`config.mk`:
```
export PLATFORM = ihp-sg13g2
export DESIGN_NAME = mouse_transmitter_flat
export DESIGN_NICKNAME = d
export VERILOG_FILES = /design/src/rtl/ps2_pkg.sv /design/src/rtl/mouse_transmitter_if.sv /design/src/rtl/ps2_line_sync.sv /design/src/rtl/mouse_transmitter.sv /design/src/flat_wrapper.sv
export SDC_FILE = /design/constraint.sdc
export NUM_CORES = 1
export LEC_CHECK = 0
export BUFFER_PORTS_ARGS = -buffer_cell sg13g2_buf_2
export CORE_ASPECT_RATIO = 1.2
export CORE_MARGIN = 18
export CORE_UTILIZATION = 60
export DETAILED_ROUTE_END_ITERATION = 10
export GPL_ROUTABILITY_DRIVEN = 0
export PLACE_DENSITY = 0.82
export SYNTH_ARGS = -nofsm -noshare
export SYNTH_HDL_FRONTEND = slang
export SYNTH_SLANG_ARGS = --single-unit
```
`constraint.sdc`:
```
create_clock -name CLK -period 3.8 [get_ports CLK]
set_input_delay 0.76 -clock CLK [delete_from_list [all_inputs] [get_ports CLK]]
set_output_delay 0.76 -clock CLK [all_outputs]
set_load 0.02 [all_outputs]
```
`src/rtl/ps2_pkg.sv`:
```
// Shared PS/2 definitions: transmitter states, default timing constants
// and the frame parity helper used by the host-side PS/2 blocks.
package ps2_pkg;

    typedef enum logic [2:0] {
        IDLE,
        HOLD_CLK,
        SEND_BITS,
        WAIT_ACK,
        WAIT_RELEASE
    } ps2_state_e;

    // 100us request hold and 2ms watchdog at a 50MHz system clock
    localparam int PS2_HOLD_CYCLES    = 5000;
    localparam int PS2_TIMEOUT_CYCLES = 100000;

    function automatic logic odd_parity(input logic [7:0] b);
        return ~^b;
    endfunction

endpackage

```
`src/rtl/mouse_transmitter_if.sv`:
```
// Command handshake plus PS/2 pad signals between the mouse master
// state machine, the transmitter and the open-drain pad logic.
interface mouse_transmitter_if;

    logic       CLK_MOUSE_IN;
    logic       CLK_MOUSE_OUT_EN;
    logic       DATA_MOUSE_IN;
    logic       DATA_MOUSE_OUT;
    logic       DATA_MOUSE_OUT_EN;
    logic       SEND_BYTE;
    logic [7:0] BYTE_TO_SEND;
    logic       BYTE_SENT;

    modport slave (
        input  CLK_MOUSE_IN,
        input  DATA_MOUSE_IN,
        input  SEND_BYTE,
        input  BYTE_TO_SEND,
        output CLK_MOUSE_OUT_EN,
        output DATA_MOUSE_OUT,
        output DATA_MOUSE_OUT_EN,
        output BYTE_SENT
    );

    modport master (
        output CLK_MOUSE_IN,
        output DATA_MOUSE_IN,
        output SEND_BYTE,
        output BYTE_TO_SEND,
        input  CLK_MOUSE_OUT_EN,
        input  DATA_MOUSE_OUT,
        input  DATA_MOUSE_OUT_EN,
        input  BYTE_SENT
    );

endinterface

```
`src/rtl/ps2_line_sync.sv`:
```
// Two-flop synchronisers for the PS/2 clock and data pads, plus
// registered falling-edge and any-edge pulses on the synced clock.
module ps2_line_sync (
    input  logic clk_i,
    input  logic rst_i,
    input  logic ps2_clk_i,
    input  logic ps2_data_i,
    output logic clk_sync_o,
    output logic data_sync_o,
    output logic clk_fall_o,
    output logic clk_edge_o
);

    // [1:0] is the synchroniser, [2] holds the previous synced value
    logic [2:0] clk_sh_q;
    logic [1:0] dat_sh_q;
    logic       fall_q;
    logic       edge_q;

    always_ff @(posedge clk_i or posedge rst_i) begin
        if (rst_i) begin
            clk_sh_q <= '1;
            dat_sh_q <= '1;
            fall_q   <= 1'b0;
            edge_q   <= 1'b0;
        end else begin
            clk_sh_q <= {clk_sh_q[1:0], ps2_clk_i};
            dat_sh_q <= {dat_sh_q[0], ps2_data_i};
            fall_q   <= clk_sh_q[2] & ~clk_sh_q[1];
            edge_q   <= clk_sh_q[2] ^ clk_sh_q[1];
        end
    end

    assign clk_sync_o  = clk_sh_q[1];
    assign data_sync_o = dat_sh_q[1];
    assign clk_fall_o  = fall_q;
    assign clk_edge_o  = edge_q;

endmodule

```
`src/rtl/mouse_transmitter.sv`:
```
// PS/2 host-to-device transmitter: clock-hold request, start bit, 8 data
// bits LSB first, odd parity, stop by release, then device ACK.
module mouse_transmitter
    import ps2_pkg::*;
#(
    parameter int CLK_HOLD_CYCLES = PS2_HOLD_CYCLES,
    parameter int TIMEOUT_CYCLES  = PS2_TIMEOUT_CYCLES
) (
    input  logic CLK,
    input  logic RESET,
    mouse_transmitter_if.slave bus
);

    localparam int MAXC = (CLK_HOLD_CYCLES > TIMEOUT_CYCLES) ?
                          CLK_HOLD_CYCLES : TIMEOUT_CYCLES;
    localparam int CW = $clog2(MAXC + 1);
    localparam logic [CW-1:0] HOLD_LAST = CW'(CLK_HOLD_CYCLES - 1);
    localparam logic [CW-1:0] HOLD_END  = CW'(CLK_HOLD_CYCLES);
    localparam logic [CW-1:0] TO_LAST   = CW'(TIMEOUT_CYCLES - 1);

    logic clk_s;
    logic data_s;
    logic clk_fall;
    logic clk_edge;

    ps2_line_sync u_sync (
        .clk_i      (CLK),
        .rst_i      (RESET),
        .ps2_clk_i  (bus.CLK_MOUSE_IN),
        .ps2_data_i (bus.DATA_MOUSE_IN),
        .clk_sync_o (clk_s),
        .data_sync_o(data_s),
        .clk_fall_o (clk_fall),
        .clk_edge_o (clk_edge)
    );

    ps2_state_e    state_q, state_d;
    logic [CW-1:0] cnt_q, cnt_d;
    logic [3:0]    bit_q, bit_d;
    logic [7:0]    byte_q, byte_d;
    logic          par_q, par_d;
    logic          clk_en_q, clk_en_d;
    logic          dat_q, dat_d;
    logic          dat_en_q, dat_en_d;
    logic          sent_q, sent_d;

    logic watched;
    logic wd_fire;

    assign watched = (state_q == SEND_BITS) || (state_q == WAIT_ACK) ||
                     (state_q == WAIT_RELEASE);
    assign wd_fire = !clk_edge && (cnt_q == TO_LAST);

    always_comb begin
        state_d  = state_q;
        cnt_d    = cnt_q;
        bit_d    = bit_q;
        byte_d   = byte_q;
        par_d    = par_q;
        clk_en_d = clk_en_q;
        dat_d    = dat_q;
        dat_en_d = dat_en_q;
        sent_d   = sent_q;

        unique case (state_q)
            IDLE: begin
                clk_en_d = 1'b0;
                dat_en_d = 1'b0;
                dat_d    = 1'b1;
                if (bus.SEND_BYTE) begin
                    sent_d = 1'b0;
                    // a low data line means the device is talking
                    if (data_s) begin
                        byte_d   = bus.BYTE_TO_SEND;
                        par_d    = odd_parity(bus.BYTE_TO_SEND);
                        cnt_d    = '0;
                        clk_en_d = 1'b1;
                        state_d  = HOLD_CLK;
                    end
                end
            end
            HOLD_CLK: begin
                cnt_d = cnt_q + CW'(1);
                if (cnt_q == HOLD_LAST) begin
                    dat_en_d = 1'b1;
                    dat_d    = 1'b0;
                end
                if (cnt_q == HOLD_END) begin
                    clk_en_d = 1'b0;
                    cnt_d    = '0;
                    bit_d    = '0;
                    state_d  = SEND_BITS;
                end
            end
            SEND_BITS: begin
                cnt_d = clk_edge ? '0 : cnt_q + CW'(1);
                if (clk_fall) begin
                    bit_d = bit_q + 4'd1;
                    unique case (1'b1)
                        bit_q < 4'd8:  dat_d = byte_q[bit_q[2:0]];
                        bit_q == 4'd8: dat_d = par_q;
                        default: begin
                            dat_d    = 1'b1;
                            dat_en_d = 1'b0;
                            cnt_d    = '0;
                            state_d  = WAIT_ACK;
                        end
                    endcase
                end
            end
            WAIT_ACK: begin
                cnt_d = clk_edge ? '0 : cnt_q + CW'(1);
                if (clk_fall && !data_s) begin
                    cnt_d   = '0;
                    state_d = WAIT_RELEASE;
                end
            end
            WAIT_RELEASE: begin
                cnt_d = clk_edge ? '0 : cnt_q + CW'(1);
                if (clk_s && data_s) begin
                    sent_d  = 1'b1;
                    cnt_d   = '0;
                    state_d = IDLE;
                end
            end
            default: state_d = IDLE;
        endcase

        // watchdog abort wins over any same-cycle progress
        if (watched && wd_fire) begin
            clk_en_d = 1'b0;
            dat_en_d = 1'b0;
            dat_d    = 1'b1;
            sent_d   = 1'b0;
            cnt_d    = '0;
            state_d  = IDLE;
        end
    end

    always_ff @(posedge CLK or posedge RESET) begin
        if (RESET) begin
            state_q  <= IDLE;
            cnt_q    <= '0;
            bit_q    <= '0;
            byte_q   <= '0;
            par_q    <= 1'b0;
            clk_en_q <= 1'b0;
            dat_q    <= 1'b1;
            dat_en_q <= 1'b0;
            sent_q   <= 1'b0;
        end else begin
            state_q  <= state_d;
            cnt_q    <= cnt_d;
            bit_q    <= bit_d;
            byte_q   <= byte_d;
            par_q    <= par_d;
            clk_en_q <= clk_en_d;
            dat_q    <= dat_d;
            dat_en_q <= dat_en_d;
            sent_q   <= sent_d;
        end
    end

    assign bus.CLK_MOUSE_OUT_EN  = clk_en_q;
    assign bus.DATA_MOUSE_OUT    = dat_q;
    assign bus.DATA_MOUSE_OUT_EN = dat_en_q;
    assign bus.BYTE_SENT         = sent_q;

endmodule

```
`src/flat_wrapper.sv`:
```
// flat-port wrapper written by rule: the top's interface ports become plain ports
module mouse_transmitter_flat import ps2_pkg::*;
#(
    parameter int CLK_HOLD_CYCLES = PS2_HOLD_CYCLES,
    parameter int TIMEOUT_CYCLES  = PS2_TIMEOUT_CYCLES
)
  (CLK, RESET, bus_CLK_MOUSE_IN, bus_DATA_MOUSE_IN, bus_SEND_BYTE, bus_BYTE_TO_SEND, bus_CLK_MOUSE_OUT_EN, bus_DATA_MOUSE_OUT, bus_DATA_MOUSE_OUT_EN, bus_BYTE_SENT);
  mouse_transmitter_if bus_i ();
  input  logic CLK;
  input  logic RESET;
  input wire logic [$bits(bus_i.CLK_MOUSE_IN)-1:0] bus_CLK_MOUSE_IN;
  input wire logic [$bits(bus_i.DATA_MOUSE_IN)-1:0] bus_DATA_MOUSE_IN;
  input wire logic [$bits(bus_i.SEND_BYTE)-1:0] bus_SEND_BYTE;
  input wire logic [$bits(bus_i.BYTE_TO_SEND)-1:0] bus_BYTE_TO_SEND;
  output wire logic [$bits(bus_i.CLK_MOUSE_OUT_EN)-1:0] bus_CLK_MOUSE_OUT_EN;
  output wire logic [$bits(bus_i.DATA_MOUSE_OUT)-1:0] bus_DATA_MOUSE_OUT;
  output wire logic [$bits(bus_i.DATA_MOUSE_OUT_EN)-1:0] bus_DATA_MOUSE_OUT_EN;
  output wire logic [$bits(bus_i.BYTE_SENT)-1:0] bus_BYTE_SENT;
  assign bus_i.CLK_MOUSE_IN = bus_CLK_MOUSE_IN;
  assign bus_i.DATA_MOUSE_IN = bus_DATA_MOUSE_IN;
  assign bus_i.SEND_BYTE = bus_SEND_BYTE;
  assign bus_i.BYTE_TO_SEND = bus_BYTE_TO_SEND;
  assign bus_CLK_MOUSE_OUT_EN = bus_i.CLK_MOUSE_OUT_EN;
  assign bus_DATA_MOUSE_OUT = bus_i.DATA_MOUSE_OUT;
  assign bus_DATA_MOUSE_OUT_EN = bus_i.DATA_MOUSE_OUT_EN;
  assign bus_BYTE_SENT = bus_i.BYTE_SENT;
  mouse_transmitter #(.CLK_HOLD_CYCLES(CLK_HOLD_CYCLES), .TIMEOUT_CYCLES(TIMEOUT_CYCLES)) u_core (.CLK(CLK), .RESET(RESET), .bus(bus_i));
endmodule
```
Word level (Yosys, flattened, before mapping):

Index checks and enable logic that the tools add are counted.

* bitwise logic cells: 3
* equality and inequality tests: 18
* $lt $le $gt $ge: 2
* $add $sub $neg: 2
* mux-type cells: 43
* reduce and logical (&&, ||, !) cells: 24

Operators by type and width (count)
* 17-bit two-way mux: 9
* 17-bit one-hot mux with 5 select lines: 1
* 17-bit by 13-bit == test with 1-bit output, second input constant: 2
* 3-bit two-way mux: 8
* 17-bit by 1-bit adder with 17-bit output, second input constant: 1
* 17-bit == test, second input constant: 1
* 1-bit two-way mux: 15
* 3-bit one-hot mux with 5 select lines: 1
* 3-bit AND reduction: 5
* 3-bit != test, second input constant: 4
* 4-bit two-way mux: 2
* 4-bit one-hot mux with 2 select lines: 1
* 8-bit XNOR reduction: 1
* 7-bit AND reduction: 1
* 3-bit by 2-bit == test with 1-bit output, second input constant: 2
* 3-bit by 1-bit != test with 1-bit output, second input constant: 2
* 3-bit by 2-bit != test with 1-bit output, second input constant: 2
* 1-bit one-hot mux with 2 select lines: 3
* 1-bit one-hot mux with 3 select lines: 2
* 3-bit nonzero test: 2
* 6-bit nonzero test: 1
* 4-bit by 1-bit adder with 4-bit output, second input constant: 1
* 4-bit == test, second input constant: 1
* 1-bit logical AND: 4
* other kinds (18): 20

* register bits: 44
* input bits: 13

Longest topological paths before layout:

* word-level depth: 6
* gate-level depth with buffers: 7
* gate-level depth less buffers: 6

By module:

Synthesis repeated with hierarchy kept, for this count alone.

* cell total of the unflattened synthesis: 242
* area, all modules: 4234.7 um^2

By module, submodules not included
* mouse_transmitter: cells an instance 228, times used 1, area each 3841.0 um^2, sequential area each 1812.6 um^2
* ps2_line_sync: cells an instance 14, times used 1, area each 393.7 um^2, sequential area each 342.9 um^2

Least setup slack after synthesis:

No wires, ideal clock.

* kind: input to register
* from: input bus_SEND_BYTE
* to: register u_core.cnt_q[8]
* required time: 3.683 ns
* buffers on the path: 0
* cell stages on the path: 6
* arrival time: 1.534 ns
* setup slack: 2.150 ns
* path through: nor2b_1 o21ai_1 nor2_2 nand4_1 xnor2_1 and2_1

* word-level cells in the longest chain between the ends: 2

Ends and longest elaborated chain
* from (decl): RTL line flat_wrapper.sv:13 `input wire logic [$bits(bus_i.SEND_BYTE)-1:0] bus_SEND_BYTE;`
* 3-bit by 2-bit != test with 1-bit output (no line)
* 3-bit AND reduction (no line)
* to (signal assigned): RTL line mouse_transmitter.sv:153 `cnt_q <= cnt_d;`
* to (decl): RTL line mouse_transmitter.sv:38 `logic [CW-1:0] cnt_q, cnt_d;`

Every way passes these cells.
A chain may end at the register's enable or synchronous reset.

Final worst setup path:

Ends and elaborated chain as after synthesis.

==> impl_metrics.json <==
{
  "status": "completed",
  "slowest_delay_ps": 180,
  "globalRouteOverflowTotal": 0,
  "relSlewSlack_pct": 87.8,
  "hold_violations": 0,
  "synth-seq-cells": 44,
  "p_leak_uw": 0.173,
  "wl_per_cell_microns": 22.4,
  "synth_seq_area_share_pct": 50.9,
  "rsz0062_at_grt": "false",
  "core-area_sq_mm": 0.00692,
  "fmax_mhz": 606,
  "drc_errors": 0,
  "max_cap_viol_count": 0,
  "setup_slack_ps": 2150,
  "grt_pass1_wl_mm": 10.1,
  "switching_power_uw": 374,
  "drv_fanout": 0,
  "pre_cts_ws_ps": 1930,
  "slowest_stage": "o21ai_1",
  "io_pins": 17,
  "nets": 281,
  "cts_tree": "built",
  "path_delay_family": "simple AND/OR/NAND/NOR gates",
  "start_util_pct": 61.1,
  "ir_drop_v": 0.00375,
  "dp_hpwl_mm": 4.83,
  "syn_area_per_cell_sq_um": 18.1,
  "netlist.area_leader.share_pct": 50.9,
  "ys.flop_type": "dfrbpq_1",
  "crit_type": "input port to flop",
  "switching_share_pct": 26.4,
  "hold_class": "flop to flop",
  "taps": 0,
  "routed_via_density": 6.29,
  "fin_cells": 270,
  "wirelength_mm": 6.04,
  "cp_max_fo": 7,
  "worstPathCellList": "buf_2 > nor2b_1 > o21ai_1 > nor2_2 > buf_1 > nand4_1 > xnor2_1 > and2_1",
  "period_minus_slack_ps": 1650,
  "hold_ws_ps": 204,
  "final_antenna_net_count": 0,
  "antenna_cells": 0,
  "cts-resized-gates": 0,
  "synth.most_common_cell": "dfrbpq_1",
  "row_count": 24,
  "final_layout_size_suffix_gt1_share_pct": 14.4,
  "clock_latency_ps": 230,
  "synthTopCellsByArea": "dfrbpq_1, xnor2_1, nor2_1",
  "fillers": 341,
  "die_x_microns": 113,
  "die_area_sq_mm": 0.0144,
  "synth_fp_nets": 247,
  "cts_buffer_depth": 2,
  "startpoint_type": "input port",
  "antenna_found_initial": 0,
  "required_ps": 3920,
  "period_share_pct": 43.4,
  "worstSetupEndpointType": "flop",
  "report.final.slew_viol_count": 0,
  "finalClockSkew_ps": 5.29,
  "clockPowerShare_pct": 13.2,
  "areaGrowthSynthToFinish_pct": 6.69,
  "seqPwrFrac_pct": 58.6,
  "critPathBufInv": 2,
  "num_vias": 1697,
  "grt_pass1_vias": 1688,
  "portBuffers": 16,
  "fin_setup_tns_ps": 0,
  "intPower_uw": 1040,
  "power.density_mw_per_mm2": 314,
  "yosysWarnings": 1,
  "drtIter0Drc": 122,
  "ys_top_cells_by_count": "dfrbpq_1, nor2_1, nand2_1, o21ai_1",
  "cts_made_buffers": 9,
  "root_buffer": "buf_4",
  "worst_slew_pin_slew_ps": 305,
  "drtPass1Iterations": 4,
  "cts_sinks": 44,
  "synth_cells": 234,
  "cp_data_arrival_time_ps": 1770,
  "synth_area_sq_mm": 0.00423,
  "placed_cells": 257,
  "p_comb_share_pct": 28.2,
  "postCtsSetupBuffers": 0,
  "setup_viol": 0,
  "cts_hold_buf": 0,
  "h-tree-depth": 3,
  "cts.clk_slew.worst_paths_ps": 40,
  "synthDistinctLibCells": 33,
  "synth_largest_area_cell": "dfrbpq_1",
  "grt_max_degree": 9,
  "track_usage_pct": 6.47,
  "die_y_microns": 128
}
-- power by group through the flow --
stage / sequential (uW) / combinational [uW] / clock, uW
global route: 839 / 441 / 211
detailed placement: 838 / 398 / 0
floorplan: 821 / 348 / 0
global placement: 835 / 387 / 0
finish: 830 / 399 / 188
CTS: 830 / 399 / 192
-- kinds of logic after synthesis --
| kind of cell | synth area share, % |
|---|---|
| AND/OR/NAND/NOR | 23.9 |
| buffers and inverters | 3.60 |
| multiplexers | 5.23 |
| XOR/XNOR | 7.89 |
| flip-flops | 50.9 |
| AO/OA/AOI/OAI | 8.49 |
-- per-stage QoR --
stage / power (uW) / utilization (%) / area, sq um
2_1_floorplan: 1170 / - / 4230
3_3_place_gp: 1220 / 63.0 / 4360
3_5_place_dp: 1240 / 63.0 / 4360
4_1_cts: 1420 / 65.2 / 4520
5_1_grt: 1490 / 65.2 / 4520
6_report: 1420 / 65.2 / 4520
-- per-layer routing --
layer / vias up / GRT usage, % / share of wire, % / routed length, microns
Metal5: - / 0 / 0 / 0
Metal3: 33 / 8.60 / 38 / 2320
Metal4: 0 / 0 / 3.0 / 179
Metal2: 742 / 18.6 / 59 / 3540
Metal1: 922 / - / - / -
-- worst register-to-register path, stage by stage (launching register included) --
cell and delay (ps):
dfrbpq_1 230, buf_1 160, nor2_2 70, and2_1 100, a221oi_1 280, o21ai_1 200, o21ai_1 230, nor2_1 80
-- area by class of cell --
type / instances / area [sq um] / area share [%]
inverters: 9 / 50.8 / 1.12
flip-flops and latches: 44 / 2160 / 47.7
repair buffers: 28 / 232 / 5.14
multi-input cells: 176 / 1930 / 42.6
clock buffers: 9 / 131 / 2.89
clock inverters: 4 / 21.8 / 0.482
-- cells in the final DEF, fill, tap and decap left out, types with 3 or more instances in the layout --
cell      Yosys  layout
xnor2_1      12      12
nor2_1       23      23
and2_1        5       5
or4_1         3       3
xor2_1       11      11
nand2_1      16      16
nor3_1        5       5
nand4_1       7       7
a21oi_1      11      11
mux2_1        8       8
nand2b_1      8       8
a21o_1        5       5
or2_1         3       3
inv_1         8      12
nor2_2        6       6
buf_4         0       9
o21ai_1      16      16
dfrbpq_1     44      44
nor2b_1       6       6
nand3b_1      3       3
buf_1         1      12
nand3_1      12      12
buf_2         0      16
-- registers in the layout, indices dropped and copies added, names as in the netlist, 2 cells and up --
| signal | cells |
|---|---|
| u_core.cnt_q | 17 |
| u_core.state_q | 3 |
| u_core.u_sync.dat_sh_q | 2 |
| u_core.bit_q | 4 |
| u_core.u_sync.clk_sh_q | 3 |
| u_core.byte_q | 8 |
-- final timing paths --
path,from,slack [ps],cells after the start,endpoint
worst max register to register,u_core.state_q[2]$_DFFE_PP0P_,2330,7,u_core.cnt_q[5]$_DFFE_PP0P_
min in group asynchronous,RESET,790,2,u_core.u_sync.clk_sh_q[0]$_DFF_PP1_
worst min register to register,u_core.u_sync.dat_sh_q[0]$_DFF_PP1_,200,0,u_core.u_sync.dat_sh_q[1]$_DFF_PP1_
max in group asynchronous,RESET,2300,5,u_core.byte_q[4]$_DFFE_PP0P_
worst max-delay path,bus_SEND_BYTE,2150,8,u_core.cnt_q[8]$_DFFE_PP0P_
worst min-delay path,u_core.u_sync.dat_sh_q[0]$_DFF_PP1_,200,0,u_core.u_sync.dat_sh_q[1]$_DFF_PP1_
Note: power is estimated with default switching activity, not from simulation.
